[config.mk]
export PLATFORM = ihp-sg13g2
export DESIGN_NAME = cpu
export DESIGN_NICKNAME = d
export VERILOG_FILES = /design/src/rtl/cpu.sv
export SDC_FILE = /design/constraint.sdc
export NUM_CORES = 1
export LEC_CHECK = 0
export BUFFER_PORTS_ARGS = -buffer_cell sg13g2_buf_2
export CELL_PAD_IN_SITES_DETAIL_PLACEMENT = 1
export CELL_PAD_IN_SITES_GLOBAL_PLACEMENT = 2
export CORE_MARGIN = 25
export CORE_UTILIZATION = 37
export CTS_BUF_LIST = sg13g2_buf_8 sg13g2_buf_16
export CTS_CLUSTER_DIAMETER = 150
export CTS_CLUSTER_SIZE = 6
export DETAILED_ROUTE_END_ITERATION = 6
export PLACE_DENSITY = 0.83
export REMOVE_ABC_BUFFERS = 1
export SYNTH_ARGS = -nofsm -noshare
export SYNTH_HDL_FRONTEND = slang
export SYNTH_SLANG_ARGS = --single-unit
[constraint.sdc]
create_clock -name clk -period 1.6 [get_ports clk]
set_clock_uncertainty 0.1 [all_clocks]
set_input_delay 0 -clock clk [delete_from_list [all_inputs] [get_ports clk]]
set_output_delay 0 -clock clk [all_outputs]
set_load 0.005 [all_outputs]
[src/rtl/cpu.sv]
// cpu: minimal 65C02-compatible core, one registered bus cycle per clock.
// Latency: vector reads in the 2 cycles after RST release, first opcode fetch on the 3rd.
// Backpressure: RDY=0 freezes every register and bus output; only NMI edge capture keeps running.
module cpu (
    input  logic        clk,
    input  logic        RST,
    output logic [15:0] AD,
    input  logic [7:0]  DI,
    output logic [7:0]  DO,
    output logic        WE,
    output logic        sync,
    input  logic        IRQ,
    input  logic        NMI,
    input  logic        RDY,
    input  logic        debug
);
    typedef enum logic [3:0] {
        VEC_LO, VEC_HI, T0, T1, T2, T3, T4, T5,
        I0, I1, I2, I3, I4, I5, I6
    } state_t;

    state_t      state, n_state;
    logic [7:0]  a, n_a, x, n_x, s, n_s, p, n_p, ir, n_ir, adl, n_adl;
    logic [15:0] pc, n_pc, ad_q, n_ad;
    logic [7:0]  do_q, n_do;
    logic        we_q, n_we, sync_q, n_sync;
    logic        nmi_prev, nmi_pend, nmi_sel, n_nmi_sel, nmi_clr, boundary;

    function automatic logic [7:0] set_nz(input logic [7:0] pin, input logic [7:0] v);
        logic [7:0] r;
        r    = pin;
        r[7] = v[7];
        r[1] = (v == 8'h00);
        return r;
    endfunction

    always_comb begin
        n_state   = state;
        n_a       = a;
        n_x       = x;
        n_s       = s;
        n_p       = p;
        n_ir      = ir;
        n_adl     = adl;
        n_pc      = pc;
        n_ad      = ad_q;
        n_we      = 1'b0;
        n_do      = 8'h00;
        n_sync    = 1'b0;
        n_nmi_sel = nmi_sel;
        nmi_clr   = 1'b0;
        boundary  = 1'b0;
        case (state)
            VEC_LO: begin
                n_pc    = {pc[15:8], DI};
                n_ad    = 16'hFFFD;
                n_state = VEC_HI;
            end
            VEC_HI: begin
                n_pc    = {DI, pc[7:0]};
                n_ad    = {DI, pc[7:0]};
                n_sync  = 1'b1;
                n_state = T0;
            end
            T0: begin
                n_ir    = DI;
                n_pc    = pc + 16'd1;
                n_ad    = pc + 16'd1;
                n_state = T1;
            end
            T1: begin
                case (ir)
                    8'hA9: begin
                        n_a      = DI;
                        n_p      = set_nz(p, DI);
                        n_pc     = pc + 16'd1;
                        boundary = 1'b1;
                    end
                    8'hA2: begin
                        n_x      = DI;
                        n_p      = set_nz(p, DI);
                        n_pc     = pc + 16'd1;
                        boundary = 1'b1;
                    end
                    8'h78: begin
                        n_p[2]   = 1'b1;
                        boundary = 1'b1;
                    end
                    8'h58: begin
                        n_p[2]   = 1'b0;
                        boundary = 1'b1;
                    end
                    8'h4C, 8'h8D: begin
                        n_adl   = DI;
                        n_pc    = pc + 16'd1;
                        n_ad    = pc + 16'd1;
                        n_state = T2;
                    end
                    8'h40: begin
                        n_ad    = {8'h01, s};
                        n_state = T2;
                    end
                    default: boundary = 1'b1;
                endcase
            end
            T2: begin
                if (ir == 8'h4C) begin
                    n_pc     = {DI, adl};
                    boundary = 1'b1;
                end else if (ir == 8'h8D) begin
                    n_pc    = pc + 16'd1;
                    n_ad    = {DI, adl};
                    n_we    = 1'b1;
                    n_do    = a;
                    n_state = T3;
                end else begin
                    n_s     = s + 8'd1;
                    n_ad    = {8'h01, s + 8'd1};
                    n_state = T3;
                end
            end
            T3: begin
                if (ir == 8'h40) begin
                    // B and bit 5 are not real storage; they always read back as 1
                    n_p     = DI | 8'h30;
                    n_s     = s + 8'd1;
                    n_ad    = {8'h01, s + 8'd1};
                    n_state = T4;
                end else begin
                    boundary = 1'b1;
                end
            end
            T4: begin
                n_pc    = {pc[15:8], DI};
                n_s     = s + 8'd1;
                n_ad    = {8'h01, s + 8'd1};
                n_state = T5;
            end
            T5: begin
                n_pc     = {DI, pc[7:0]};
                boundary = 1'b1;
            end
            I0: begin
                nmi_clr = 1'b1;
                n_state = I1;
            end
            I1: begin
                n_ad    = {8'h01, s};
                n_we    = 1'b1;
                n_do    = pc[15:8];
                n_state = I2;
            end
            I2: begin
                n_s     = s - 8'd1;
                n_ad    = {8'h01, s - 8'd1};
                n_we    = 1'b1;
                n_do    = pc[7:0];
                n_state = I3;
            end
            I3: begin
                n_s     = s - 8'd1;
                n_ad    = {8'h01, s - 8'd1};
                n_we    = 1'b1;
                n_do    = p & 8'hEF;
                n_state = I4;
            end
            I4: begin
                n_s     = s - 8'd1;
                n_p[2]  = 1'b1;
                n_ad    = nmi_sel ? 16'hFFFA : 16'hFFFE;
                n_state = I5;
            end
            I5: begin
                n_pc    = {pc[15:8], DI};
                n_ad    = ad_q | 16'h0001;
                n_state = I6;
            end
            I6: begin
                n_pc    = {DI, pc[7:0]};
                n_ad    = {DI, pc[7:0]};
                n_sync  = 1'b1;
                n_state = T0;
            end
            default: n_state = VEC_LO;
        endcase
        // Instruction boundary: either fetch the next opcode or start interrupt entry at the same PC
        if (boundary) begin
            n_ad = n_pc;
            if (nmi_pend || (!IRQ && !n_p[2])) begin
                n_state   = I0;
                n_nmi_sel = nmi_pend;
            end else begin
                n_state = T0;
                n_sync  = 1'b1;
            end
        end
    end

    always_ff @(posedge clk or negedge RST) begin
        if (!RST) begin
            state    <= VEC_LO;
            a        <= 8'h00;
            x        <= 8'h00;
            s        <= 8'hFD;
            p        <= 8'h34;
            ir       <= 8'h00;
            adl      <= 8'h00;
            pc       <= 16'h0000;
            ad_q     <= 16'hFFFC;
            we_q     <= 1'b0;
            do_q     <= 8'h00;
            sync_q   <= 1'b0;
            nmi_sel  <= 1'b0;
            nmi_prev <= 1'b1;
            nmi_pend <= 1'b0;
        end else begin
            nmi_prev <= NMI;
            nmi_pend <= (nmi_pend & ~(RDY & nmi_clr)) | (nmi_prev & ~NMI);
            if (RDY) begin
                state   <= n_state;
                a       <= n_a;
                x       <= n_x;
                s       <= n_s;
                p       <= n_p;
                ir      <= n_ir;
                adl     <= n_adl;
                pc      <= n_pc;
                ad_q    <= n_ad;
                we_q    <= n_we;
                do_q    <= n_do;
                sync_q  <= n_sync;
                nmi_sel <= n_nmi_sel;
            end
        end
    end

    assign AD   = ad_q;
    assign WE   = we_q;
    assign sync = sync_q;
    assign DO   = (debug && !we_q) ? ir : do_q;
endmodule

After elaboration in Yosys (flattened, before gate mapping)

Cells that the tools add are included.

Eq/ne operators: 31
$add $sub $neg: 3
Reduce and logical (&&, ||, !) cells: 32
Multiplexer cells: 43
Bitwise gates (word level): 7

Operators with widths:

| cell                                                             | count |
|---|---|
| 16-bit case mux with 11 select lines                             | 1 |
| 16-bit 2-to-1 mux                                                | 7 |
| 16-bit case mux with 5 select lines                              | 1 |
| 8-bit case mux with 4 select lines                               | 2 |
| 8-bit 2-to-1 mux                                                 | 7 |
| 4-bit case mux with 14 select lines                              | 1 |
| 8-bit by 7-bit == test with 1-bit output (second input constant) | 4 |
| 16-bit case mux with 2 select lines                              | 1 |
| 4-bit == test (second input constant)                            | 7 |
| 8-bit == test (second input constant)                            | 3 |
| 4-bit 2-to-1 mux                                                 | 5 |
| 16-bit by 1-bit adder with 16-bit output (second input constant) | 1 |
| 4-bit by 3-bit == test with 1-bit output (second input constant) | 4 |
| 5-bit AND reduction                                              | 3 |
| 3-bit OR reduction                                               | 5 |
| 2-bit != test (second input constant)                            | 6 |
| 12-bit nonzero test                                              | 1 |
| 11-bit nonzero test                                              | 1 |
| 5-bit case mux with 2 select lines                               | 1 |
| 1-bit 2-to-1 mux                                                 | 9 |
| 3-bit != test (second input constant)                            | 3 |
| 3-bit AND reduction                                              | 3 |
| 8-bit by 1-bit adder with 8-bit output (second input constant)   | 1 |
| 4-bit by 2-bit == test with 1-bit output (second input constant) | 2 |
| 25 further kinds                                                 | 37 |

Input bits: 14
Register bits: 89
Output and inout bits: 26
Logic and storage cells: 133

Longest topological paths before layout

Gate-level depths: netlist of the first run.

Depth in word-level cells: 8
Gate-level depth with buffers: 12
Gate-level depth less buffers: 7

Worst setup path after synthesis of the first run

OpenSTA, ideal clock, no wires.

Path kind: flip-flop to flip-flop
From: reg ir[4]
To: reg ad_q[8] (netlist: AD[8])
Setup time: 119 ps
Cell stages (with the launch flop): 13
Data required time: 1381 ps
Data arrival time: 1443 ps
Slack: -62 ps
Period minus slack after synthesis: 1662 ps
Buffers on the path: 5
Cells stage by stage: dfrbpq_1 -> buf_8 -> or2_1 -> or4_1 -> buf_2 -> o21ai_1 -> buf_4 -> nor2b_1 -> buf_4 -> buf_8 -> nand2_1 -> a21o_2 -> a21o_1

Longest elaborated chain between the ends: 6
Elaborated cells between the ends (all ways): 27
Classes of those cells: eq/ne: 9; mux: 13; reduce/logical: 5

RTL lines:

| item                                                             | RTL line | source |
|---|---|---|
| start, declared                                                  | 23       | `logic [7:0] a, n_a, x, n_x, s, n_s, p, n_p, ir, n_ir, adl, n_adl;` |
| start signal, assigned                                           | 225      | `ir <= n_ir;` |
| 8-bit by 7-bit == test with 1-bit output (tied with other cells) | 72, 107  |  |
| 3-bit OR reduction (no line)                                     | -        |  |
| 1-bit 2-to-1 mux                                                 | 72       | `case (ir)` |
| 1-bit case mux with 4 select lines                               | 53       | `case (state)` |
| 11-bit nonzero test (no line) (tied with other cells)            | -        |  |
| 6-bit AND reduction (no line)                                    | -        |  |
| end signal, assigned                                             | 228      | `ad_q <= n_ad;` |
| end, declared                                                    | 24       | `logic [15:0] pc, n_pc, ad_q, n_ad;` |

Several ways; a longest one is shown, not always the timed one. The select of a mux whose other input is x is not followed.
A chain may end at the register's enable or synchronous reset.

Worst setup path after layout of the first run

From: reg ir[6]
To: reg ad_q[14] (netlist: AD[14])

Same word-level chain as after synthesis.

==> results of run 1 <==
kinds of logic after synthesis:
logic type                Yosys count  share of synthesized area
and+or+nand+nor                   311                     0.2395
AOI/OAI and AO/OA                 219                     0.1951
xor gates and xnor gates           26                    0.03200
muxes                              46                    0.07092
DFF                                88                     0.3655
buffers and inverters             143                    0.09692
Yosys cell counts:
master     n  area share
buf_4      7      0.0086
and4_1     3      0.0037
a221oi_1  26       0.032
nor3_1    20       0.015
nand2_1   63       0.039
mux2_1    45       0.069
nor2b_1   12      0.0092
buf_8      6       0.012
inv_2      1     0.00062
buf_2     19       0.015
and2_1    24       0.018
buf_1     67       0.041
and3_1     6      0.0065
xor2_1     3      0.0037
nor2_2     2      0.0018
mux2_2     1      0.0017
or2_1     12      0.0092
nor4_2     4      0.0074
a21o_1    20       0.022
nand3_1   25       0.019
a21o_2     2      0.0025
nand2b_2   1      0.0012
dfrbpq_1  88        0.37
a22oi_1   47       0.043
or4_1      2      0.0025
xnor2_1   23       0.028
nor4_1     9      0.0083
or3_1      6      0.0065
o21ai_1   63       0.048
nand4_1   16       0.015
nor3_2     2      0.0028
nand2b_1  16       0.012
nor2_1    72       0.044
inv_1     43       0.020
nand3b_1  16       0.017
a21oi_2    1      0.0012
a21oi_1   60       0.046
metal layers:
layer,routed length (um),up-vias
Metal1,-,3518
Metal2,19330,3759
Metal3,16620,382
Metal4,2829,10
Metal5,19,-
layout make-up:
type,instances,area share
multi-input cells,602,0.4306
inverters,44,0.01577
repair buffers,345,0.2190
clock buffers,17,0.04896
clock inverters,8,0.002845
flip-flops and latches,88,0.2829
sequential cells by signal, summed over array words and instances, names as in the netlist:
signal / cells
WE: 1
do_q: 8
AD: 16
sync: 1
ir: 8
s: 8
pc: 16
nmi_pend: 1
nmi_prev: 1
p: 7
state: 4
nmi_sel: 1
adl: 8
a: 8
final timing paths:
check	startpoint	endpoint	slack, ns	depth (start not counted)
worst max-delay path	ir[6]$_DFFE_PN0P_	AD[14]$_DFFE_PN1P_	-0.21	10
worst min-delay path	NMI	nmi_prev$_DFF_PN1_	0.07	3
worst max register to register	ir[6]$_DFFE_PN0P_	AD[14]$_DFFE_PN1P_	-0.21	10
worst min register to register	nmi_prev$_DFF_PN1_	nmi_pend$_DFF_PN0_	0.16	1
max in group asynchronous	RST	pc[10]$_DFFE_PN0P_	0.67	4
min in group asynchronous	RST	do_q[5]$_DFFE_PN0P_	0.20	2
power by group through the flow:
| stage | logic (mW) | clock network, mW | registers, mW |
|---|---|---|---|
| after detailed placement | 6.12 | 0 | 4.45 |
| after global placement | 6.03 | 0 | 4.42 |
| final | 7.28 | 2.27 | 4.48 |
| after global routing | 7.86 | 2.38 | 4.54 |
| after CTS | 6.68 | 2.27 | 4.45 |
| after floorplan | 2.97 | 0 | 4.61 |
what timing repair did:
| item | 4_1_cts | 5_1_grt |
|---|---|---|
| hold buffers | 12 | 0 |
| gates resized for setup | 59 | 60 |
| setup endpoints to repair | 56 | 66 |
| endpoints found under the hold margin | 37 | 0 |
| setup buffers | 33 | 29 |
| pin swaps | 49 | 52 |
through the flow:
step | hold slack [ns] | util | worst slack [ns]
after global placement | 0.02006 | 0.4319 | -0.2382
after global routing | 0.06488 | 0.4943 | -0.2919
after CTS | 0.06594 | 0.4824 | -0.1274
after detailed placement | 0.02114 | 0.4319 | -0.2362
after floorplan | -0.04916 | - | -0.8175
final | 0.07301 | 0.4943 | -0.2091
tightest hold or removal path: cells and delay by family:
kind	cells	cell delay, ns
buf+inv	3	0.45
==> out/metrics.yaml, run 1 <==
finalPower_mw: 14.02
clk_root_buffer_cell: "buf_8"
rsz0062_at_grt: "true"
ant_nets: 0
syn-instance-count: 833
fin_crit_ns: 1.809
grt_max_degree: 17
die_h_um: 228.6
clock_latency_ns: 0.30
setup_ws_ns: -0.2091
overflow: 0
num_antenna_cells: 0
drv_fanout: 1
stdcell_area_um2: 15300
nFillCells: 2198
antenna_found_initial: 0
io_buffers: 39
layout.cells.non_filler: 1104
finalNetCount: 1112
drive_above_1_share: 0.2147
p_sw_frac: 0.3684
die-area_um2: 52240
core_region_area_um2: 30960
fmax_mhz: 552.8
slew_violations: 0
place_area_um2: 13370
ys_warn_count: 1
avgSynthCellArea_um2: 14.16
initial_core_util: 0.3809
vias_per_cell: 6.947
p_int_mw: 8.856
cts.sinks: 88
slew_headroom: 0.8834
die_w_um: 228.6
area_growth_pct: 29.75
ios: 40
finalCritPeriodShare: 1.131
worstMarginPinSlew_ns: 0.2923
num_rows: 46
status: "finished, violations left"
multi_input_area_um2: 6590
drt_first_iter_violations: 700
critPathBufInv: 3
path_clk_slew_ns: 0.03
dp_cells: 1019
wl_um: 38800
critical_path_class: "reg -> reg"
groute.layer.metal2.usage: 0.2447
cp_cell_sequence: "nand3b_1 -> buf_1 -> or4_1 -> o21ai_1 -> buf_2 -> nor2b_2 -> buf_8 -> a221oi_1 -> a21o_2 -> a21o_1"
detail_route.first_pass.iterations: 5
ys_seq_elements: 88
gp_congestion: 0.5011
yosysSeqAreaShare: 0.3655
ff_latch_area_um2: 4329
cp_max_fo: 6
cts_tree: "done"
grtUsagemetal3: 0.1479
hold_class: "in -> reg"
power_frac_clock: 0.162
hold_viol: 0
crit_arrival_ns: 1.90
synth_area_um2: 11800
p_seq_frac: 0.319
grt_busiest_layer: "Metal2"
start_kind: "register"
synth.distinct_cells: 37
cellPowerDensity_nw_per_um2: 916.3
peakVddDrop_uv: 23170
p_leak_nw: 969.6
final_cell_mix: "buf_1, buf_2, dfrbpq_1, o21ai_1, nor2_1"
dpl.hpwl_um: 27970
grtUsageTotal: 0.09721
cp.required_ns: 1.69
cts-buffers-inserted: 17
grt_util_metal4: 0.007354
worstSetupEndpointType: "register"
failed_checks: "max-fanout violations, negative setup slack"
nWellTaps: 0
routedWlPerCell_um: 35.14
p_sw_mw: 5.165
grt_pass1_wl_um: 57190
max_stage_delay_ns: 0.24
crit_slowest_cell: "or4_1"
htreeDepth: 4
cpLargestDelayFamily: "simple AND/OR/NAND/NOR gates"
grt_pass1_vias: 7758
combPwrFrac: 0.519
finalSetupViolations: 51
timing.setup.tns_ns: -6.245
vias: 7669
cts_max_path_buffers: 2
mostFrequentLayoutCell: "buf_1"
drc_errors: 0
cap_violations: 0
Note: power is estimated with default switching activity, not from simulation.
==> run 2: changes to the inputs <==
Settings changed: SKIP_CTS_REPAIR_TIMING from default to 1.
==> run 2 against run 1 <==
Against the previous run:
- the run still ends with max-fanout violations, negative setup slack unresolved
- power is 1.4% lower
- sequential cell count did not move
- die area unchanged
- critical path depth did not move
- wire length fell by 2.8%
- critical endpoint is now AD[15]$_DFFE_PN1P_
- largest cell class unchanged
- highest routed layer unchanged
==> out/metrics.yaml, run 2 (synthesis results as in run 1) <==
drv_fanout: 1  # unchanged
cap_violations: 0  # unchanged
worstMarginPinSlew_ns: 0.2723  # -0.01994 ns
fin_crit_ns: 1.849  # +0.04005 ns
worstSetupEndpointType: "register"
drc_errors: 0  # unchanged
cp_max_fo: 4  # -2
vias_per_cell: 6.770  # -2.5%
area_growth_pct: 28.32
status: "finished, violations left"
hold_viol: 0  # unchanged
critical_path_class: "reg -> reg"
cts.sinks: 88  # unchanged
slew_violations: 0  # unchanged
routedWlPerCell_um: 34.54  # -1.7%
path_clk_slew_ns: 0.03  # about the same
antenna_found_initial: 0  # unchanged
setup_ws_ns: -0.2492  # -0.04005 ns
start_kind: "register"
gp_congestion: 0.5011  # unchanged
mostFrequentLayoutCell: "buf_1"
fmax_mhz: 540.8  # -2.2%
wl_um: 37720  # -2.8%
rsz0062_at_grt: "true"
num_rows: 46  # unchanged
wl_metal3_um: 16290  # -2.0%
max_stage_delay_ns: 0.26  # +0.02 ns
htreeDepth: 4  # unchanged
critPathBufInv: 3  # unchanged
die_w_um: 228.6  # unchanged
cp_cell_sequence: "or2_1 -> nor3_2 -> buf_1 -> buf_2 -> a22oi_1 -> a221oi_1 -> buf_2 -> o21ai_1 -> a221oi_1 -> a21o_1"
cpLargestDelayFamily: "compound AO/OA/AOI/OAI gates"
overflow: 0  # unchanged
grtUsageTotal: 0.09136  # -0.005850
core_region_area_um2: 30960  # unchanged
ios: 40  # unchanged
clk_root_buffer_cell: "buf_8"
cp.required_ns: 1.68  # about the same
ant_nets: 0  # unchanged
top_layer_used: "Metal5"
cts_max_path_buffers: 2  # unchanged
crit_slowest_cell: "a221oi_1"
vias: 7393  # -3.6%
finalNetCount: 1100  # -1.1%
grt_pass1_vias: 7476  # -3.6%
die_h_um: 228.6  # unchanged
wl_metal2_um: 19310  # about the same
failed_checks: "max-fanout violations, negative setup slack"
drive_above_1_share: 0.2070  # -0.007714
finalPower_mw: 13.82  # -1.4%
cts-buffers-inserted: 17  # unchanged
hold_class: "in -> reg"
nFillCells: 2214  # +0.73%
cellPowerDensity_nw_per_um2: 913.2  # -0.33%
metal4_length_um: 2074  # -27%
drt_first_iter_violations: 485  # -31%
slew_headroom: 0.8914  # +0.007951
finalCritPeriodShare: 1.156  # +0.02503
post-route-util: 0.4888  # -0.005450
cts_tree: "done"
p_leak_nw: 976.1  # +0.67%
detail_route.first_pass.iterations: 5  # unchanged
nWellTaps: 0  # unchanged
clock_latency_ns: 0.30  # about the same
peakVddDrop_uv: 11830  # -49%
crit_arrival_ns: 1.93  # +0.03 ns
die-area_um2: 52240  # unchanged
finalSetupViolations: 36  # -29%
dpl.hpwl_um: 27970  # unchanged
grt_pass1_wl_um: 53680  # -6.1%
io_buffers: 39  # unchanged
grt_max_degree: 17  # unchanged
num_antenna_cells: 0  # unchanged
final_cell_mix: "buf_1, buf_2, dfrbpq_1, o21ai_1, nor2_1"
initial_core_util: 0.3809  # unchanged
[run 2: path summary, 6_finish.rpt]
| kind | startpoint | end | slack (ns) | cells past startpoint |
|---|---|---|---|---|
| worst max-delay path | ir[5]$_DFFE_PN0P_ | AD[15]$_DFFE_PN1P_ | -0.25 | 10 |
| worst max register to register | ir[5]$_DFFE_PN0P_ | AD[15]$_DFFE_PN1P_ | -0.25 | 10 |
| max in group asynchronous | RST | pc[10]$_DFFE_PN0P_ | 0.68 | 4 |
| worst min-delay path | NMI | nmi_prev$_DFF_PN1_ | 0.08 | 3 |
| worst min register to register | nmi_prev$_DFF_PN1_ | nmi_pend$_DFF_PN0_ | 0.16 | 1 |
| min in group asynchronous | RST | do_q[5]$_DFFE_PN0P_ | 0.20 | 2 |
[run 2: layout make-up]
class	instances	area (um^2)	area share
multi-input cells	602	6584	0.4350
inverters	44	243.1	0.01606
clock buffers	17	749.3	0.04951
repair buffers	333	3186	0.2105
flip-flops and latches	88	4329	0.2860
clock inverters	8	43.55	0.002877
[run 2: worst min-delay path, stage by stage]
cell and delay, ns:
dlygate4sd3_1 0.34, buf_2 0.07, inv_1 0.02
[run 2: power by group]
part	switching, mW	internal, mW
sequential	0.397	4.08
clock	0.753	1.51
combinational	3.93	3.15
[run 2: per-layer routing]
metal / track usage / vias to the layer above
Metal1: - / 3490
Metal2: 0.2230 / 3612
Metal4: 0.006932 / 5
Metal3: 0.1445 / 286
Metal5: 0 / -
[run 2: metrics by stage]
step,TNS [ns],setup WS (ns),cells,hold slack [ns],cell area (um^2)
finish,-4.729,-0.2492,1092,0.07685,15140
global route,-8.738,-0.3506,1092,0.07160,15140
CTS,-4.583,-0.3197,1044,-0.2988,14170
detailed placement,-3.341,-0.2362,1019,0.02114,13370
global placement,-3.063,-0.2382,1019,0.02006,13370
floorplan,-27.67,-0.8175,734,-0.04916,10890
